### src/rtl/alu_pkg.sv
// Shared definitions for the ALU and its command sequencer: opcodes,
// sequencer state encoding and the queued command record.
package alu_pkg;

    localparam logic [3:0] OP_ADD = 4'b0000;
    localparam logic [3:0] OP_SUB = 4'b0001;
    localparam logic [3:0] OP_MUL = 4'b0010;
    localparam logic [3:0] OP_DIV = 4'b0011;
    localparam logic [3:0] OP_AND = 4'b0100;
    localparam logic [3:0] OP_OR  = 4'b0101;
    localparam logic [3:0] OP_XOR = 4'b0110;
    localparam logic [3:0] OP_NOT = 4'b0111;
    localparam logic [3:0] OP_SHL = 4'b1000;
    localparam logic [3:0] OP_SHR = 4'b1001;
    localparam logic [3:0] OP_SRA = 4'b1010;
    localparam logic [3:0] OP_CMP = 4'b1011;
    localparam logic [3:0] OP_ROL = 4'b1100;
    localparam logic [3:0] OP_ROR = 4'b1101;

    typedef enum logic [2:0] {
        ST_IDLE  = 3'd0,
        ST_ISSUE = 3'd1,
        ST_GUARD = 3'd2,
        ST_WAIT  = 3'd3,
        ST_HOLD  = 3'd4
    } seq_state_t;

    typedef struct packed {
        logic [3:0]  op;
        logic [15:0] a;
        logic [15:0] b;
    } alu_cmd_t;

    localparam int CMD_W = $bits(alu_cmd_t);

    function automatic logic is_div_by_zero(input logic [3:0] op, input logic [15:0] b);
        return (op == OP_DIV) && (b == 16'h0000);
    endfunction

endpackage

### src/rtl/alu_cmd_fifo.sv
// DEPTH-entry synchronous command FIFO with full/empty flags.
// Writes while full and reads while empty are ignored.
module alu_cmd_fifo
    import alu_pkg::*;
#(
    parameter int DEPTH = 4
) (
    input  logic     clk,
    input  logic     rst,
    input  logic     push,
    input  logic     pop,
    input  alu_cmd_t wdata,
    output alu_cmd_t rdata,
    output logic     full,
    output logic     empty
);

    localparam int AW = $clog2(DEPTH);
    localparam logic [AW:0] FULL_CNT = (AW + 1)'(DEPTH);

    alu_cmd_t       mem [DEPTH];
    logic [AW-1:0]  wr_ptr;
    logic [AW-1:0]  rd_ptr;
    logic [AW:0]    count;
    logic           do_push;
    logic           do_pop;

    assign full    = (count == FULL_CNT);
    assign empty   = (count == '0);
    assign do_push = push && !full;
    assign do_pop  = pop && !empty;
    assign rdata   = mem[rd_ptr];

    // Pointers wrap naturally because DEPTH is a power of two.
    always_ff @(posedge clk) begin
        if (rst) begin
            wr_ptr <= '0;
            rd_ptr <= '0;
            count  <= '0;
        end else begin
            if (do_push) wr_ptr <= wr_ptr + 1'b1;
            if (do_pop)  rd_ptr <= rd_ptr + 1'b1;
            case ({do_push, do_pop})
                2'b10:   count <= count + 1'b1;
                2'b01:   count <= count - 1'b1;
                default: count <= count;
            endcase
        end
    end

    always_ff @(posedge clk) begin
        if (do_push) mem[wr_ptr] <= wdata;
    end

endmodule

### src/rtl/alu_cmd_sequencer.sv
// Queues ALU commands, issues them one at a time with a start pulse and
// returns each result (or a timeout error) over a valid/ready port.
//
// state | meaning
// IDLE  | waiting for a queued command; pops it into the alu_* registers
// ISSUE | alu_start high for this single cycle; timeout counter cleared
// GUARD | alu_valid ignored so a stale level is not mistaken for the result
// WAIT  | waiting for alu_valid or the timeout
// HOLD  | result presented; waits for res_ready
module alu_cmd_sequencer
    import alu_pkg::*;
#(
    parameter int DEPTH   = 4,
    parameter int TIMEOUT = 64
) (
    input  logic        clk,
    input  logic        rst,
    input  logic        cmd_valid,
    output logic        cmd_ready,
    input  logic [3:0]  cmd_op,
    input  logic [15:0] cmd_a,
    input  logic [15:0] cmd_b,
    output logic        alu_start,
    output logic [3:0]  alu_op,
    output logic [15:0] alu_a,
    output logic [15:0] alu_b,
    input  logic [15:0] alu_z_low,
    input  logic [15:0] alu_z_high,
    input  logic        alu_valid,
    output logic        res_valid,
    input  logic        res_ready,
    output logic [3:0]  res_op,
    output logic [15:0] res_z_low,
    output logic [15:0] res_z_high,
    output logic        res_err,
    output logic        res_dz
);

    localparam int TW = $clog2(TIMEOUT + 1);
    localparam logic [TW-1:0] TMO_LIMIT = TW'(TIMEOUT);

    seq_state_t     state;
    logic [TW-1:0]  tmo_cnt;
    alu_cmd_t       head;
    alu_cmd_t       wr_cmd;
    logic           fifo_full;
    logic           fifo_empty;
    logic           fifo_pop;

    assign wr_cmd    = '{op: cmd_op, a: cmd_a, b: cmd_b};
    assign cmd_ready = !fifo_full;
    assign fifo_pop  = (state == ST_IDLE) && !fifo_empty;

    alu_cmd_fifo #(
        .DEPTH (DEPTH)
    ) u_fifo (
        .clk   (clk),
        .rst   (rst),
        .push  (cmd_valid),
        .pop   (fifo_pop),
        .wdata (wr_cmd),
        .rdata (head),
        .full  (fifo_full),
        .empty (fifo_empty)
    );

    always_ff @(posedge clk) begin
        if (rst) begin
            state      <= ST_IDLE;
            tmo_cnt    <= '0;
            alu_start  <= 1'b0;
            alu_op     <= '0;
            alu_a      <= '0;
            alu_b      <= '0;
            res_valid  <= 1'b0;
            res_op     <= '0;
            res_z_low  <= '0;
            res_z_high <= '0;
            res_err    <= 1'b0;
            res_dz     <= 1'b0;
        end else begin
            alu_start <= 1'b0;
            case (state)
                ST_IDLE: begin
                    // Start is registered on the pop so it is high exactly during ISSUE.
                    if (!fifo_empty) begin
                        alu_op    <= head.op;
                        alu_a     <= head.a;
                        alu_b     <= head.b;
                        alu_start <= 1'b1;
                        state     <= ST_ISSUE;
                    end
                end
                ST_ISSUE: begin
                    tmo_cnt <= '0;
                    state   <= ST_GUARD;
                end
                ST_GUARD: begin
                    tmo_cnt <= tmo_cnt + 1'b1;
                    state   <= ST_WAIT;
                end
                ST_WAIT: begin
                    if (alu_valid) begin
                        res_z_low  <= alu_z_low;
                        res_z_high <= alu_z_high;
                        res_err    <= 1'b0;
                        res_dz     <= is_div_by_zero(alu_op, alu_b);
                        res_op     <= alu_op;
                        res_valid  <= 1'b1;
                        state      <= ST_HOLD;
                    end else if (tmo_cnt == TMO_LIMIT) begin
                        res_z_low  <= '0;
                        res_z_high <= '0;
                        res_err    <= 1'b1;
                        res_dz     <= is_div_by_zero(alu_op, alu_b);
                        res_op     <= alu_op;
                        res_valid  <= 1'b1;
                        state      <= ST_HOLD;
                    end else begin
                        tmo_cnt <= tmo_cnt + 1'b1;
                    end
                end
                ST_HOLD: begin
                    if (res_ready) begin
                        res_valid <= 1'b0;
                        state     <= ST_IDLE;
                    end
                end
                default: state <= ST_IDLE;
            endcase
        end
    end

endmodule

### config.mk
export PLATFORM = asap7
export DESIGN_NAME = alu_cmd_sequencer
export DESIGN_NICKNAME = d
export VERILOG_FILES = /design/src/rtl/alu_pkg.sv /design/src/rtl/alu_cmd_fifo.sv /design/src/rtl/alu_cmd_sequencer.sv
export SDC_FILE = /design/constraint.sdc
export NUM_CORES = 1
export LEC_CHECK = 0
export BUFFER_PORTS_ARGS = -buffer_cell BUFx2_ASAP7_75t_R
export CELL_PAD_IN_SITES_DETAIL_PLACEMENT = 1
export CELL_PAD_IN_SITES_GLOBAL_PLACEMENT = 2
export CORE_ASPECT_RATIO = 1.2
export CORE_MARGIN = 1
export CORE_UTILIZATION = 41
export CORNER = TC
export CTS_CLUSTER_DIAMETER = 20
export DETAILED_ROUTE_END_ITERATION = 16
export PLACE_DENSITY_LB_ADDON = 0.1
export SLEW_MARGIN = 10
export SYNTH_ARGS = -nofsm -noshare
export SYNTH_HDL_FRONTEND = slang
export SYNTH_SLANG_ARGS = --single-unit
export TNS_END_PERCENT = 20
### constraint.sdc
# times in ps, capacitances in fF
create_clock -name clk -period 390 [get_ports clk]
set_input_delay 78 -clock clk [delete_from_list [all_inputs] [get_ports clk]]
set_output_delay 78 -clock clk [all_outputs]
set_load 10 [all_outputs]
==> impl_metrics.yaml, run 1 <==
run_status:
  status: "finished clean"
power:
  p_sw_mw: 1.01
  total_power_mw: 2.89
  p_clk_share_pct: 18.8
  cellPowerDensity_nw_per_um2: 17100
  vdd_ir_drop_max_v: 0.00382
  leakage_nw: 149
  netSwitchingFraction_pct: 34.9
  p_int_mw: 1.88
  power_frac_comb_pct: 37.7
  seqPwrFrac_pct: 43.5
floorplan:
  rows: 77
  die_area_sq_um: 449
  io_pins: 150
  core-area_sq_um: 363
  dieHeight_um: 23.0
  start_util_pct: 41.6
  die_w_um: 19.5
yosys:
  async_flop_share_pct: 0
  avgSynthCellArea_sq_um: 0.129
  synthDistinctLibCells: 31
  syn_inst: 1168
  synthAdderAreaFrac_pct: 0
  ys_seq_elements: 237
  yosys_warnings: 1
  synth_flop_cell: "DFFHQNx1"
  synth-simple-area-share_pct: 23.1
  synthesis.area_sq_um: 151
  syn_nets: 1241
  synth_xor_area_share_pct: 0.532
  seq_area_frac_synth_pct: 45.8
  synth_comb_area_leader: "simple AND/OR/NAND/NOR gates"
  synth_compound_area_share_pct: 21.1
sta:
  setup_tns_ps: 0
  layout_min_cycle_time_ps: 345
  finalHoldViolCount: 0
  maxSlewViolCount: 0
  worstMarginPinSlew_ps: 148
  clock.fmax_ghz: 2.90
  max_slew_margin_pct: 53.9
  setup_violations: 0
  min_period_over_period_pct: 88.6
  finClkSkew_ps: 7.11
  hold-worst-slack_ps: 10.2
  rsz0062_at_grt: "no"
clock_network:
  cts_tree: "done"
  cts_num_sinks: 237
  clockBufferDepth: 3
  htree_levels: 1
  insertion_delay_ps: 101
  cts.clk_slew.worst_paths_ps: 15
  numCtsBuffers: 29
  cts_resized: 0
  cts_root_buf: "BUFx4"
grt:
  overflow: 0
  use_m4_pct: 2.39
  m3_usage_pct: 17.6
  use_m2_pct: 20.4
  grt_pass1_wl_mm: 5.08
  grt_start_max_net_pins: 74
  grtUsageTotal_pct: 8.69
  top_usage_layer: "M2"
  grt_pass1_vias: 9671
setup_path:
  critical_path.endpoint_type: "output port"
  path_max_fanout: 6
  critPathArrivalTime_ps: 267
  start_kind: "flip-flop"
  crit_chain: "NAND2x2 -> OR2x2 -> BUFx2"
  critical_path_required_ps: 312
  cpPeakStageDelay_ps: 74
  crit_type: "flip-flop to output port"
  crit_buf_inv: 1
  crit_family: "flip-flops"
  reg2reg_setup_slack_ps: 72
  crit_slowest_cell: "DFFHQNx1"
cells_and_area:
  area_growth_pct: 12.1
  drive_gt1_share_pct: 30.5
  diodes: 0
  nNetsFinal: 1390
  multi_input_area_sq_um: 67.4
  fillers: 2395
  seqCellArea_sq_um: 69.1
  fin_cells: 1487
  final_util_pct: 46.6
placement:
  hpwl_mm: 2.07
  port_buffers: 149
  placedCellCount: 1404
  gp_congestion: 0.553
drt:
  vias_per_cell: 6.85
  wl_mm: 3.28
  num_vias: 10183
  wl_per_cell_um: 2.21
  drc: 0
  drt-initial-drc-count: 170
  ant_nets: 0
  drt_pre_antenna_iters: 3
run:
  drv_cap: 0
hold_path:
  hold_class: "input port to flip-flop"
[routing by layer]
layer / part of all wire [%] / vias up / wire length, um
M4: 6.3 / 91 / 208
M2: 44 / 5583 / 1450
M6: 0 / 0 / 0
M7: 0 / - / 0
M5: 2.6 / 0 / 84
M3: 47 / 347 / 1530
M1: - / 4162 / -
[cells in the final DEF (no fill, tap or decap)]
cell type	instances
OR4x1	7
OAI21x1	4
BUFx8	26
OR5x1	1
OR2x2	1
AND4x1	27
BUFx4f	5
INVx2	2
BUFx2	198
BUFx6f	9
AOI211x1	1
DFFHQNx2	1
XNOR2x2	4
NAND2x2	1
AND3x4	1
INVx3	1
AO21x1	189
AND2x4	6
AND3x2	1
INVx1	130
AND5x1	3
BUFx3	11
OA21x2	33
AND5x2	1
OR3x1	36
AOI21x1	15
OA211x2	49
BUFx4	3
AO32x1	32
NAND2x1	90
NOR2x1	148
DFFHQNx1	236
AND3x1	8
XOR2x2	1
AND2x2	52
[what timing repair did]
action,in CTS,in global routing
hold endpoints to repair,80,48
hold buffers,24,12
setup buffers,0,0
[final timing paths]
check	from	to	cells past startpoint
min	alu_valid	res_err$_SDFFE_PP0P_	3
max reg2reg	u_fifo.count[0]$_SDFFE_PP0P_	u_fifo.mem[2][9]$_DFFE_PP_	6
min reg2reg	tmo_cnt[6]$_SDFFE_PP0P_	tmo_cnt[6]$_SDFFE_PP0P_	2
max	u_fifo.count[0]$_SDFFE_PP0P_	cmd_ready	3
[sequential cells by signal, indices dropped and copies added (netlist names), 2 cells and up]
name	count
u_fifo.mem	144
u_fifo.count	3
state	3
u_fifo.wr_ptr	2
res_z_high	16
alu_a	16
alu_b	16
res_z_low	16
tmo_cnt	7
alu_op	4
res_op	4
u_fifo.rd_ptr	2
[synth_stat cells (2+ instances only)]
master,n,area share (%)
BUFx4f,3,0.23
AND3x1,8,0.46
NAND2x1,90,5.2
BUFx6f,26,2.5
AO32x1,32,2.5
AND2x4,6,0.58
AND2x2,52,3.0
OAI21x1,4,0.31
DFFHQNx1,237,46
AOI21x1,15,1.2
OA21x2,33,2.2
BUFx3,2,0.12
BUFx2,56,2.7
AND4x1,27,1.8
AND5x1,3,0.23
OA211x2,49,3.8
OR3x1,36,2.1
AO21x1,189,11
INVx1,132,3.8
OR4x1,7,0.47
NOR2x1,148,8.6
XNOR2x2,4,0.43
[tightest hold or removal path, delay by kind of cell]
family | cells | cell delay [ps]
AND/OR/NAND/NOR | 2 | 25
buffers and inverters | 1 | 20
[cell type report]
| class | count | share of cell area (%) |
|---|---|---|
| Clock buffer | 47 | 3.78 |
| Timing Repair Buffer | 205 | 9.32 |
| Multi-Input combinational cell | 711 | 39.9 |
| Sequential cell | 237 | 40.9 |
| Tap cell | 154 | 2.66 |
| Inverter | 133 | 3.48 |
[power by group through the flow]
stage | Combinational [mW] | Sequential [mW] | Clock (mW)
finish | 1.09 | 1.26 | 0.543
global route | 1.14 | 1.27 | 0.579
CTS | 1.10 | 1.26 | 0.554
detailed placement | 1.09 | 1.28 | 0
global placement | 1.08 | 1.28 | 0
floorplan | 0.956 | 1.26 | 0
[kinds of logic (layout without fill, tap and decap cells)]
logic type      Yosys count  after routing
buf+inv                 220            385
flops                   237            237
compound gates          323            323
simple gates            383            383
xor+xnor                  5              5
[through the flow]
step / setup slack, ps / cell area, sq um
3_5_place_dp: 87.0 / 160
3_3_place_gp: 88.8 / 160
5_1_grt: 29.8 / 169
4_1_cts: 39.0 / 168
2_1_floorplan: 114 / 151
6_report: 44.6 / 169
Power figures use the tool's default switching activity.
==> run 2, diff against run 1 <==
--- a/config.mk
+++ b/config.mk
@@ -5,10 +5,11 @@
 export SDC_FILE = /design/constraint.sdc
 export NUM_CORES = 1
 export LEC_CHECK = 0
+export ABC_AREA = 1
 export BUFFER_PORTS_ARGS = -buffer_cell BUFx2_ASAP7_75t_R
 export CELL_PAD_IN_SITES_DETAIL_PLACEMENT = 1
 export CELL_PAD_IN_SITES_GLOBAL_PLACEMENT = 2
-export CORE_ASPECT_RATIO = 1.2
+export CORE_ASPECT_RATIO = 1.5
 export CORE_MARGIN = 1
 export CORE_UTILIZATION = 41
 export CORNER = TC
==> run 2 against run 1 <==
- worst setup slack better by 16 ps
- maximum frequency rose by 4.8%
- clock power is 2% higher
- register-to-register slack got worse by 9.6 ps
- synthesized cell count up 5.0%
- non-clock buffer count is 30 lower
- cell count rose by 2.5%
- first-iteration DRC count fell by 26%
- synthesized area is 4.5% higher
- largest power group is now combinational logic
- routed wire length increased by 0.21%
- largest cell class is now multi-input combinational cells
==> impl_metrics.yaml, run 2 <==
run_status:
  status: "finished clean"
yosys:
  synthDistinctLibCells: 27
  yosys_warnings: 1
  netlist.area_leader.share_pct: 43.9
  async_flop_share_pct: 0
  yosys-top-cells-area: "DFFHQNx1 (44%), OA21x2 (13%), NAND2x1 (12%), NOR2x1 (7.4%), AO21x1 (6.5%)"
  yosysMostFrequentCell: "DFFHQNx1"
  avgSynthCellArea_sq_um: 0.128
  seq_area_frac_synth_pct: 43.9
  synthesis.area_sq_um: 158
  syn_nets: 1299
  synth_top_cells_by_count: "DFFHQNx1 (237), NAND2x1 (217), OA21x2 (203)"
  synth_top_cell_by_area: "DFFHQNx1"
  ys_seq_elements: 237
  syn_inst: 1226
  synth_flop_cell: "DFFHQNx1"
power:
  leakage_nw: 155
  cellPowerDensity_nw_per_um2: 17400
  vdd_ir_drop_max_v: 0.00656
setup_path:
  crit_chain: "INVx1 -> OR3x1 -> BUFx2"
  start_kind: "flip-flop"
  crit_type: "flip-flop to output port"
  critical_path_required_ps: 312
  crit_buf_inv: 2
  critical_path.endpoint_type: "output port"
  crit_family: "flip-flops"
  path_max_fanout: 4
  cpPeakStageDelay_ps: 75
  critPathArrivalTime_ps: 252
  crit_slowest_cell: "DFFHQNx1"
floorplan:
  dieHeight_um: 26.0
  die_area_sq_um: 468
  die_w_um: 18.0
  rows: 88
  io_pins: 150
  core-area_sq_um: 378
  start_util_pct: 41.6
sta:
  setup_tns_ps: 0
  layout_setup_ws_ps: 60.4
  setup_violations: 0
  hold-worst-slack_ps: 18.3
  worstMarginPinSlew_ps: 184
  finalHoldViolCount: 0
  layout_min_cycle_time_ps: 330
  maxSlewViolCount: 0
  clock.fmax_ghz: 3.03
  finClkSkew_ps: 9.40
  max_slew_margin_pct: 42.5
  min_period_over_period_pct: 84.5
  rsz0062_at_grt: "no"
grt:
  grt_start_max_net_pins: 75
  overflow: 0
  grt_pass1_wl_mm: 5.15
  grtUsageTotal_pct: 8.42
  grt_pass1_vias: 9880
placement:
  port_buffers: 149
  hpwl_mm: 2.20
  gp_congestion: 0.516
  pre_cts_slack_ps: 65.6
cells_and_area:
  drive_gt1_share_pct: 33.3
  final_common_cell: "DFFHQNx1"
  largest_register_ffs: 144
  nNetsFinal: 1413
  final_util_pct: 46.4
  fillers: 2491
  area_growth_pct: 11.4
  diodes: 0
  top_register: "u_fifo.mem"
  final_cell_mix: "DFFHQNx1 (236), NAND2x1 (217), OA21x2 (203)"
clock_network:
  cts_hold_buf: 0
  numCtsBuffers: 14
  clockBufferDepth: 3
  cts_root_buf: "BUFx8"
  cts_resized: 0
  cts_num_sinks: 237
  cts.clk_slew.worst_paths_ps: 19
  cts_tree: "done"
  htree_levels: 1
  cts_setup_buffers: 0
  insertion_delay_ps: 85
drt:
  vias_per_cell: 6.58
  drt_pre_antenna_iters: 3
  num_vias: 10031
  wl_per_cell_um: 2.16
  wl_mm: 3.29
  ant_nets: 0
  drc: 0
  drt-initial-drc-count: 126
hold_path:
  hold_class: "input port to flip-flop"
run:
  drv_cap: 0
==> run 2: report_power, final <==
part | internal [mW] | switching, mW
logic | 0.576 | 0.684
registers | 1.09 | 0.147
clock network | 0.296 | 0.259
total | 1.96 | 1.09
==> run 2: path summary, 6_finish.rpt <==
check	start	end	slack, ps	depth (start not counted)
max	u_fifo.count[0]$_SDFFE_PP0P_	cmd_ready	60	3
min	alu_z_high[15]	res_z_high[15]$_SDFFE_PP0P_	18	3
min reg2reg	u_fifo.mem[3][4]$_DFFE_PP_	u_fifo.mem[3][4]$_DFFE_PP_	65	2
max reg2reg	u_fifo.count[1]$_SDFFE_PP0P_	u_fifo.mem[1][11]$_DFFE_PP_	62	6
==> run 2: cells by family (layout without fill, tap and decap cells) <==
family                 Yosys count  after routing  share of synthesized area (%)
AO/OA/AOI/OAI                  393            393                           25.1
XOR/XNOR                         1              1                          0.102
buffers and inverters          180            302                           7.35
flip-flops                     237            237                           43.9
AND/OR/NAND/NOR                415            415                           23.6
==> run 2: per-stage QoR <==
| step | total power [mW] | area, sq um | instances |
|---|---|---|---|
| after global routing | 3.16 | 176 | 1524 |
| after detailed placement | 2.54 | 170 | 1500 |
| final | 3.05 | 176 | 1524 |
| after floorplan | 2.35 | 158 | 1226 |
| after CTS | 3.08 | 176 | 1524 |
| after global placement | 2.53 | 170 | 1500 |
==> run 2: routing by layer <==
metal / vias to the layer above / wire length [um] / global-route usage (%)
M5: 0 / 59 / 1.47
M2: 5542 / 1410 / 19.5
M3: 287 / 1600 / 17.8
M4: 47 / 218 / 2.01
M1: 4155 / - / -
M7: - / 0 / 0
M6: 0 / 0 / 0
==> run 2: worst register-to-register path, stage delays in order (launching register included) <==
cell,delay [ps]
DFFHQNx1,75
NAND2x2,20
OAI21x1,48
NOR2x2,35
NAND2x2,56
BUFx6f,47
OA21x2,31
==> run 2: final cells by class <==
type	count	area (sq um)	share of cell area (%)
multi-input cells	809	76.9	43.8
flip-flops and latches	237	69.1	39.4
repair buffers	175	14.1	8.01
clock buffers	19	5.34	3.04
well taps	176	5.13	2.92
inverters	103	4.61	2.62
clock inverters	5	0.437	0.249
==> run 3, diff against run 2 <==
--- a/config.mk
+++ b/config.mk
@@ -11,7 +11,7 @@
 export CELL_PAD_IN_SITES_GLOBAL_PLACEMENT = 2
 export CORE_ASPECT_RATIO = 1.5
 export CORE_MARGIN = 1
-export CORE_UTILIZATION = 41
+export CORE_UTILIZATION = 35
 export CORNER = TC
 export CTS_CLUSTER_DIAMETER = 20
 export DETAILED_ROUTE_END_ITERATION = 16
==> constraint.sdc (replaced) <==
# times in ps, capacitances in fF
create_clock -name clk -period 300 [get_ports clk]
set_input_delay 60 -clock clk [delete_from_list [all_inputs] [get_ports clk]]
set_output_delay 60 -clock clk [all_outputs]
set_load 10 [all_outputs]
==> run 3 against run 2 <==
- first-iteration DRC count increased by 1.6%
- critical path type unchanged
- worst setup slack got worse by 51 ps
- critical path depth rose by 1
- largest power group unchanged
- routed wire length grew 3.8%
- sequential share of layout area is 1.1 points lower
==> impl_metrics.yaml, run 3 (same netlist as run 2, synthesis figures left out) <==
setup_path:
  critPathArrivalTime_ps: 231
  crit_type: "flip-flop to output port"
  regToRegEndpoint: "u_fifo.mem[0][18]$_DFFE_PP_"
  crit_slowest_cell: "DFFHQNx1"
  ff2ff_path_depth: 7
  critical_path_required_ps: 240
  r2r-start: "u_fifo.count[1]$_SDFFE_PP0P_"
  crit_chain: "BUFx3 -> INVx1 -> OR3x1 -> BUFx6f"
  start_kind: "flip-flop"
  cpPeakStageDelay_ps: 56
  path_max_fanout: 3
  critical_path.endpoint_type: "output port"
  reg2reg_setup_slack_ps: 13
  startpoint: "u_fifo.count[1]$_SDFFE_PP0P_"
cells_and_area:
  seqCellArea_sq_um: 69.1
  diodes: 0
  area_growth_pct: 14.6
  nNetsFinal: 1463
  largest_register_ffs: 144
  drive_gt1_share_pct: 35.6
  final_common_cell: "DFFHQNx1"
  fillers: 2710
  fin_cells: 1587
  top_register: "u_fifo.mem"
  final_cell_mix: "DFFHQNx1 (236), NAND2x1 (217), OA21x2 (203)"
  multi_input_area_sq_um: 76.9
  final_util_pct: 40.7
floorplan:
  start_util_pct: 35.5
  core-area_sq_um: 443
  die_area_sq_um: 541
  io_pins: 150
  dieHeight_um: 28.0
  rows: 95
  die_w_um: 19.3
clock_network:
  cts.clk_slew.worst_paths_ps: 18
  clockBufferDepth: 3
  cts_tree: "done"
  htree_levels: 1
  cts_num_sinks: 237
  cts_root_buf: "BUFx8"
  numCtsBuffers: 15
  insertion_delay_ps: 85
drt:
  wl_mm: 3.41
  num_vias: 10087
  drc: 0
  drt-initial-drc-count: 128
  ant_nets: 0
  vias_per_cell: 6.36
  drt_pre_antenna_iters: 4
  wl_per_cell_um: 2.15
placement:
  placedCellCount: 1525
  gp_congestion: 0.524
  port_buffers: 149
  hpwl_mm: 2.31
sta:
  finClkSkew_ps: 8.16
  hold-worst-slack_ps: 2.97
  clock.fmax_ghz: 3.44
  min_period_over_period_pct: 96.8
  setup_violations: 0
  finalHoldViolCount: 0
  worstMarginPinSlew_ps: 153
  setup_tns_ps: 0
  max_slew_margin_pct: 52.3
  layout_min_cycle_time_ps: 291
  maxSlewViolCount: 0
  rsz0062_at_grt: "no"
power:
  cellPowerDensity_nw_per_um2: 22100
  total_power_mw: 4.00
  vdd_ir_drop_max_v: 0.00514
  leakage_nw: 162
run_status:
  status: "finished clean"
grt:
  grt_pass1_wl_mm: 5.29
  grt_start_max_net_pins: 75
  overflow: 0
  grt_pass1_vias: 9956
  grtUsageTotal_pct: 7.59
hold_path:
  hold_class: "input port to flip-flop"
  min_path_cells: 2
  whs_endpoint: "u_fifo.mem[2][4]$_DFFE_PP_"
  hold_path_startpoint: "cmd_b[4]"
run:
  drv_cap: 0
-- run 3: report_power, final --
| part | switching, mW | internal [mW] | leakage (nW) |
|---|---|---|---|
| clock network | 0.343 | 0.377 | 8.68 |
| logic | 0.902 | 0.770 | 99.6 |
| registers | 0.184 | 1.42 | 53.4 |
-- run 3: layout make-up --
cell class / count / share of cell area [%]
inverter: 103 / 2.55
tap: 190 / 3.07
multi-input combinational: 809 / 42.6
sequential: 237 / 38.3
clock inverter: 3 / 0.299
clock buffer: 21 / 2.96
timing repair buffer: 224 / 10.3
-- run 3: critical path: cells and delay by family, from the launching register on --
family                 cells  cell delay, ps
DFF                        1              56
and+or+nand+nor            1              32
buffers and inverters      3              60
-- run 3: timing repair --
action                                 CTS  global route
endpoints found under the hold margin   21            25
setup endpoints to repair                1             1
hold buffers                            21            14
pin swaps                                0             1
setup buffers                            2             1
resized for setup                        3             1
-- run 3: how the worst max path moves through the flow --
stage                                    end  slack, ps  cells after the start
2_1_floorplan  u_fifo.wr_ptr[1]$_SDFFE_PP0P_         24                      6
3_3_place_gp     u_fifo.mem[1][15]$_DFFE_PP_         30                      6
3_5_place_dp           alu_a[0]$_SDFFE_PP0P_         25                      6
4_1_cts                            cmd_ready          1                      4
5_1_grt                            cmd_ready        0.4                      4
6_report                           cmd_ready          9                      4
-- run 3: per-layer routing --
layer	wire [um]	up-vias	track usage, %	share of wire, %
M4	232	52	1.64	6.8
M3	1620	297	15.9	48
M2	1490	5484	18.0	44
M6	0	0	0	0
M5	60	0	1.26	1.8
M7	0	-	0	0
M1	-	4254	-	-
-- run 3: metrics by stage --
step	setup WS [ps]	instance area (sq um)
floorplan	24.1	158
global placement	30.4	172
detailed placement	25.2	172
CTS	1.24	179
global route	0.415	181
finish	9.47	181
